[config.mk]
export PLATFORM = asap7
export DESIGN_NAME = pwl_coef_table
export DESIGN_NICKNAME = d
export VERILOG_FILES = /design/src/rtl/pwl_coef_table.sv
export SDC_FILE = /design/constraint.sdc
export NUM_CORES = 1
export LEC_CHECK = 0
export ABC_AREA = 1
export BUFFER_PORTS_ARGS = -buffer_cell BUFx4_ASAP7_75t_R
export CELL_PAD_IN_SITES_DETAIL_PLACEMENT = 1
export CELL_PAD_IN_SITES_GLOBAL_PLACEMENT = 1
export CORE_AREA = 1.2 1.2 31.7 31.9
export CORNER = BC
export DETAILED_ROUTE_END_ITERATION = 16
export DIE_AREA = 0 0 32.9 33.1
export HOLD_SLACK_MARGIN = 8.0
export PLACE_DENSITY = 0.89
export SYNTH_ARGS = -nofsm -noshare
export SYNTH_HDL_FRONTEND = slang
export SYNTH_SLANG_ARGS = --single-unit
[constraint.sdc]
# times in ps, capacitances in fF
create_clock -name clk -period 335 [get_ports clk]
set_input_delay 33.5 -clock clk [delete_from_list [all_inputs] [get_ports clk]]
set_output_delay 33.5 -clock clk [all_outputs]
set_load 2 [all_outputs]
[src/rtl/pwl_coef_table.sv]
// Runtime-loadable piecewise-linear {y0, slope} coefficient table with a 2-stage lookup pipeline.
// Optional macro PWL_DEFAULT_EXP2_EN: init loads bank 0 with the 8-segment 2^x table instead of zeros.
module pwl_coef_table #(
  parameter int unsigned DW       = 16,
  parameter int unsigned SEG_W    = 3,
  parameter int unsigned NUM_FUNC = 2,
  parameter int unsigned LANES    = 1,
  localparam int unsigned FW      = (NUM_FUNC > 1) ? $clog2(NUM_FUNC) : 1
) (
  input  logic                   clk,
  input  logic                   rstn,
  input  logic                   clr_i,
  input  logic                   valid_i,
  input  logic [FW-1:0]          func_i,
  input  logic [LANES*SEG_W-1:0] seg_i,
  output logic [LANES*DW-1:0]    y0_o,
  output logic [LANES*DW-1:0]    slope_o,
  output logic                   valid_o,
  output logic                   ready_o,
  input  logic                   wr_en_i,
  input  logic [FW-1:0]          wr_func_i,
  input  logic [SEG_W-1:0]       wr_seg_i,
  input  logic [DW-1:0]          wr_y0_i,
  input  logic [DW-1:0]          wr_slope_i
);

  localparam int unsigned ENT     = 2**SEG_W;
  localparam int unsigned ENTRIES = NUM_FUNC * ENT;
  localparam int unsigned CNT_W   = $clog2(ENTRIES);
  localparam int unsigned FN      = 2**FW;
  // One bit per encodable bank select; set only for banks that exist.
  localparam logic [FN-1:0] FUNC_OK = FN'((64'd1 << NUM_FUNC) - 64'd1);

  typedef enum logic {S_INIT, S_RUN} state_e;

  state_e                 state_q, state_d;
  logic [CNT_W-1:0]       cnt_q, cnt_d;
  logic                   ready_q, ready_d;
  logic                   go_init;

  logic [DW-1:0]          y0_tbl_q    [NUM_FUNC][ENT];
  logic [DW-1:0]          y0_tbl_d    [NUM_FUNC][ENT];
  logic [DW-1:0]          slope_tbl_q [NUM_FUNC][ENT];
  logic [DW-1:0]          slope_tbl_d [NUM_FUNC][ENT];

  logic                   s1_valid_q, s1_valid_d;
  logic [FW-1:0]          s1_func_q, s1_func_d;
  logic [LANES*SEG_W-1:0] s1_seg_q, s1_seg_d;
  logic                   valid_q, valid_d;
  logic [LANES*DW-1:0]    y0_q, y0_d, slope_q, slope_d;

  logic [FW-1:0]          init_bank;
  logic [SEG_W-1:0]       init_seg;
  logic [DW-1:0]          init_y0, init_slope;
  logic [SEG_W-1:0]       lane_seg;

  assign init_bank = FW'(cnt_q >> SEG_W);
  assign init_seg  = cnt_q[SEG_W-1:0];

  // Init/run sequencing; go_init marks the edge that flushes the pipeline.
  always_comb begin
    state_d = state_q;
    cnt_d   = cnt_q;
    ready_d = ready_q;
    go_init = 1'b0;
    case (state_q)
      S_INIT: begin
        if (cnt_q == CNT_W'(ENTRIES - 1)) begin
          state_d = S_RUN;
          ready_d = 1'b1;
          cnt_d   = '0;
        end else begin
          cnt_d = cnt_q + CNT_W'(1);
        end
      end
      S_RUN: begin
        if (clr_i) begin
          state_d = S_INIT;
          cnt_d   = '0;
          ready_d = 1'b0;
          go_init = 1'b1;
        end
      end
      default: begin
        state_d = S_INIT;
        cnt_d   = '0;
        ready_d = 1'b0;
      end
    endcase
  end

  // Table update: init sweep has priority; runtime writes only to existing banks.
  always_comb begin
    y0_tbl_d    = y0_tbl_q;
    slope_tbl_d = slope_tbl_q;
    init_y0     = '0;
    init_slope  = '0;
`ifdef PWL_DEFAULT_EXP2_EN
    if (init_bank == FW'(0)) begin
      case (init_seg[SEG_W-1 -: 3])
        3'd0:    begin init_y0 = DW'(16'h3C00); init_slope = DW'(16'h39CB); end
        3'd1:    begin init_y0 = DW'(16'h3C5D); init_slope = DW'(16'h3A51); end
        3'd2:    begin init_y0 = DW'(16'h3CC2); init_slope = DW'(16'h3AE3); end
        3'd3:    begin init_y0 = DW'(16'h3D30); init_slope = DW'(16'h3B83); end
        3'd4:    begin init_y0 = DW'(16'h3DA8); init_slope = DW'(16'h3C19); end
        3'd5:    begin init_y0 = DW'(16'h3E2B); init_slope = DW'(16'h3C77); end
        3'd6:    begin init_y0 = DW'(16'h3EBA); init_slope = DW'(16'h3CDF); end
        default: begin init_y0 = DW'(16'h3F56); init_slope = DW'(16'h3D50); end
      endcase
    end
`endif
    if (state_q == S_INIT) begin
      y0_tbl_d[init_bank][init_seg]    = init_y0;
      slope_tbl_d[init_bank][init_seg] = init_slope;
    end else if (wr_en_i && ready_q && FUNC_OK[wr_func_i]) begin
      y0_tbl_d[wr_func_i][wr_seg_i]    = wr_y0_i;
      slope_tbl_d[wr_func_i][wr_seg_i] = wr_slope_i;
    end
  end

  // Lookup pipeline: stage 1 captures the request, stage 2 reads the pre-write table.
  always_comb begin
    s1_valid_d = valid_i & ready_q & ~go_init;
    s1_func_d  = func_i;
    s1_seg_d   = seg_i;
    valid_d    = s1_valid_q & ~go_init;
    y0_d       = y0_q;
    slope_d    = slope_q;
    lane_seg   = '0;
    if (valid_d) begin
      for (int l = 0; l < int'(LANES); l++) begin
        lane_seg = s1_seg_q[l*SEG_W +: SEG_W];
        if (FUNC_OK[s1_func_q]) begin
          y0_d[l*DW +: DW]    = y0_tbl_q[s1_func_q][lane_seg];
          slope_d[l*DW +: DW] = slope_tbl_q[s1_func_q][lane_seg];
        end else begin
          y0_d[l*DW +: DW]    = '0;
          slope_d[l*DW +: DW] = '0;
        end
      end
    end
  end

  always_ff @(posedge clk or negedge rstn) begin
    if (!rstn) begin
      state_q    <= S_INIT;
      cnt_q      <= '0;
      ready_q    <= 1'b0;
      s1_valid_q <= 1'b0;
      s1_func_q  <= '0;
      s1_seg_q   <= '0;
      valid_q    <= 1'b0;
      y0_q       <= '0;
      slope_q    <= '0;
      for (int f = 0; f < int'(NUM_FUNC); f++) begin
        for (int s = 0; s < int'(ENT); s++) begin
          y0_tbl_q[f][s]    <= '0;
          slope_tbl_q[f][s] <= '0;
        end
      end
    end else begin
      state_q     <= state_d;
      cnt_q       <= cnt_d;
      ready_q     <= ready_d;
      s1_valid_q  <= s1_valid_d;
      s1_func_q   <= s1_func_d;
      s1_seg_q    <= s1_seg_d;
      valid_q     <= valid_d;
      y0_q        <= y0_d;
      slope_q     <= slope_d;
      y0_tbl_q    <= y0_tbl_d;
      slope_tbl_q <= slope_tbl_d;
    end
  end

  assign y0_o    = y0_q;
  assign slope_o = slope_q;
  assign valid_o = valid_q;
  assign ready_o = ready_q;

endmodule

==> reports/results.txt <==
setup repair after global routing missed its margin - no
cell area reported after detailed placement - 487 µm²
routed length on M4 - 1770 µm
detail-routed net length per standard cell - 2.96 µm
leading cell type in the layout, fill and taps excluded - OAI21x1_ASAP7_75t_R
worst hold path class - in -> reg
worst-case clock skew - 10.8 ps
maximum clock insertion buffer count - 3
Slew headroom - -4.61%
largest cells by area after synthesis - DFFASRHQNx1_ASAP7_75t_R (46%), OAI21x1_ASAP7_75t_R (15%), NAND2x1_ASAP7_75t_R (10%)
aggregate negative setup slack - 0 ps
Non-Filler Cell Area, Final - 510 µm²
Yosys warning total - 1
P per Cell Area - 19200 mW/mm²
number of H-tree levels - 1
total via count after detailed routing - 32300
status - finished with violations
Worst Min Path Start - clr_i
setup violators final - 0
pin count of the biggest net entering global routing - 129
height of the die - 33.1 µm
clock slew at reported path FFs - 15 ps
post-cts resize count - 0
number of global-route vias before repair - 29300
final hold vios - 0
M2 Routed Length - 3840 µm
overflow left after global routing - 0
antenna diode count - 0
sum of M3 wire segment lengths after detailed routing - 6160 µm
clock latency at the later pin of the worst-skew pair - 80 ps
drt drc - 0
post-detailed-route via-to-cell ratio - 7.99
Tightest Pin Transition - 335 ps
critical-path maximum fanout - 128
Total GRT Usage - 13.1%
Filler Cell Count - 6236
wirelength, routed - 12000 µm
category of the most critical setup path - reg -> reg
TritonCTS clock tree - built
flip-flop cell with the highest count after synthesis - DFFASRHQNx1_ASAP7_75t_R
source of the worst register-to-register timing path - s1_seg_q[0]
number of buffer cells added on primary ports - 78
drt initial violations - 537
startpoint of the most critical setup path - s1_seg_q[0]
Synth async-reset ratio - 100%
layout cell share with drive strength beyond 1 - 12.6%
share of the synthesized area in the top cell type - 45.6%
CTS buffer count - 30
total die area - 0.00109 mm²
worst-case setup margin in the final layout - 28.9 ps
clock period minus worst slack - 306 ps
worst hold margin - 12.4 ps
number of different library cells in the post-synthesis netlist - 25
highest layer used for signal routing - M5
total chip power - 9.78 mW
worst setup timing slack at the placement stage - 71.3 ps
sequential share of the synthesized area - 45.6%
post-route antenna net violation count - 0
Maximum Capacitance Violations - 0
data required time at the worst endpoint - 395 ps
number of placement rows - 113
most frequent cells in the layout - OAI21x1_ASAP7_75t_R (610), DFFASRHQNx1_ASAP7_75t_R (556), TIEHIx1_ASAP7_75t_R (556)
peak ir drop on the vdd network - 9.54 mV
number of storage elements in the synthesis netlist - 556
floorplan die width - 32.9 µm
number of top-level design ports - 79
global-route wire length before repair - 17800 µm
CTS root buffer - BUFx8_ASAP7_75t_R
core area - 929 µm²
cell taking the most area after synthesis - DFFASRHQNx1_ASAP7_75t_R
Leakage Power - 226 nW
buffer count from post-CTS setup fixing - 0
number of search-and-repair iterations in the first detailed-routing pass - 4
cell area after synthesis - 462 µm²
violations in the final reports - slew limit
peak clock frequency supported by timing - 3.27 GHz
fin. max-slew vios - 33
critical path launch point type - flip-flop
fraction of the cycle the final worst path needs - 91.4%
TritonCTS sink count - 556
P&R area growth vs syn - 10.4%
endpoint class of the critical path - flip-flop
Post-layout nets - 3786
average footprint of a synthesized cell - 0.146 µm²
data arrival at the endpoint of the critical path - 366 ps
Detailed Place HPWL - 7010 µm
number of standard cells after synthesis - 3156
Initial Util - 49.7%
final estimated routing congestion in global placement - 0.562
==> what timing repair did <==
item / 4_1_cts / 5_1_grt
hold endpoints to repair: 864 / 1
endpoints found under the setup margin: 0 / 0
hold buffers: 136 / 1
==> synthesized netlist by cell type (2+ instances only) <==
cell	instances
AND3x1_ASAP7_75t_R	16
BUFx4f_ASAP7_75t_R	9
INVx1_ASAP7_75t_R	339
OAI21x1_ASAP7_75t_R	610
DFFASRHQNx1_ASAP7_75t_R	556
OR2x2_ASAP7_75t_R	65
BUFx2_ASAP7_75t_R	172
AND2x2_ASAP7_75t_R	42
AO22x1_ASAP7_75t_R	13
AND2x4_ASAP7_75t_R	8
NAND2x1_ASAP7_75t_R	550
BUFx4_ASAP7_75t_R	10
AO21x1_ASAP7_75t_R	36
INVx2_ASAP7_75t_R	2
NOR2x1_ASAP7_75t_R	101
BUFx3_ASAP7_75t_R	94
BUFx6f_ASAP7_75t_R	14
AOI211x1_ASAP7_75t_R	64
AOI21x1_ASAP7_75t_R	385
OAI22x1_ASAP7_75t_R	65
==> worst max-delay path, cell delays in order (launching register included) <==
cell                     delay (ps)
DFFASRHQNx1_ASAP7_75t_R          56
BUFx24_ASAP7_75t_R               35
AOI21x1_ASAP7_75t_R              42
OAI21x1_ASAP7_75t_R              17
AOI21x1_ASAP7_75t_R              12
OAI21x1_ASAP7_75t_R              11
AOI21x1_ASAP7_75t_R              11
==> state kept, by name (all words and copies together), names as in the netlist <==
| register | cells |
|---|---|
| s1_seg_q | 3 |
| slope_tbl_q | 256 |
| slope_o | 16 |
| state_q | 1 |
| y0_tbl_q | 256 |
| valid_o | 1 |
| ready_o | 1 |
| y0_o | 16 |
| s1_func_q | 1 |
| cnt_q | 4 |
| s1_valid_q | 1 |
==> worst paths after layout <==
check | cells past startpoint | slack (ps) | to
hold reg to reg | 1 | 37 | y0_tbl_q[76]
setup / recovery | 6 | 29 | y0_o[0]
hold / removal | 6 | 12 | cnt_q[2]
min in group asynchronous | 5 | 12 | slope_o[14]
setup reg to reg | 6 | 29 | y0_o[0]
max in group asynchronous | 6 | 207 | slope_tbl_q[32]
==> power by group <==
part	internal (mW)	switching [mW]	leakage, nW	total [mW]
sequential	3.58	0.899	58.0	4.48
clock	1.01	0.939	12.4	1.95
combinational	1.32	2.03	156	3.35
==> metrics by stage <==
| step | util (%) | std cells |
|---|---|---|
| after floorplan | - | 3711 |
| after global placement | 52.4 | 3855 |
| after detailed placement | 52.4 | 3855 |
| after CTS | 54.9 | 4046 |
| after global routing | 54.9 | 4047 |
| final | 54.9 | 4047 |
==> final cells by class <==
cell class                 instances  area (µm²)  area share [%]
timing repair buffer             297        27.4            5.37
sequential                       556         211            41.3
clock inverter                    11        1.22           0.240
clock buffer                      44        11.7            2.30
multi-input combinational       1959         211            41.4
inverter                         341        15.0            2.95
tie                              556        24.3            4.77
tap                              283        8.25            1.62
==> per-layer routing <==
metal	track usage [%]	vias up
M6	0	0
M5	1.53	0
M3	27.9	2554
M2	31.1	18800
M4	3.17	163
M7	0	-
M1	-	10800
==> cell families after synthesis <==
| group | synth area share, % |
|---|---|
| buf+inv | 8.62 |
| other cells | 0.00947 |
| xor+xnor | 0.0347 |
| flops | 45.6 |
| simple gates | 15.0 |
| compound gates | 30.7 |
No activity file was read; power rests on OpenSTA's default activity.
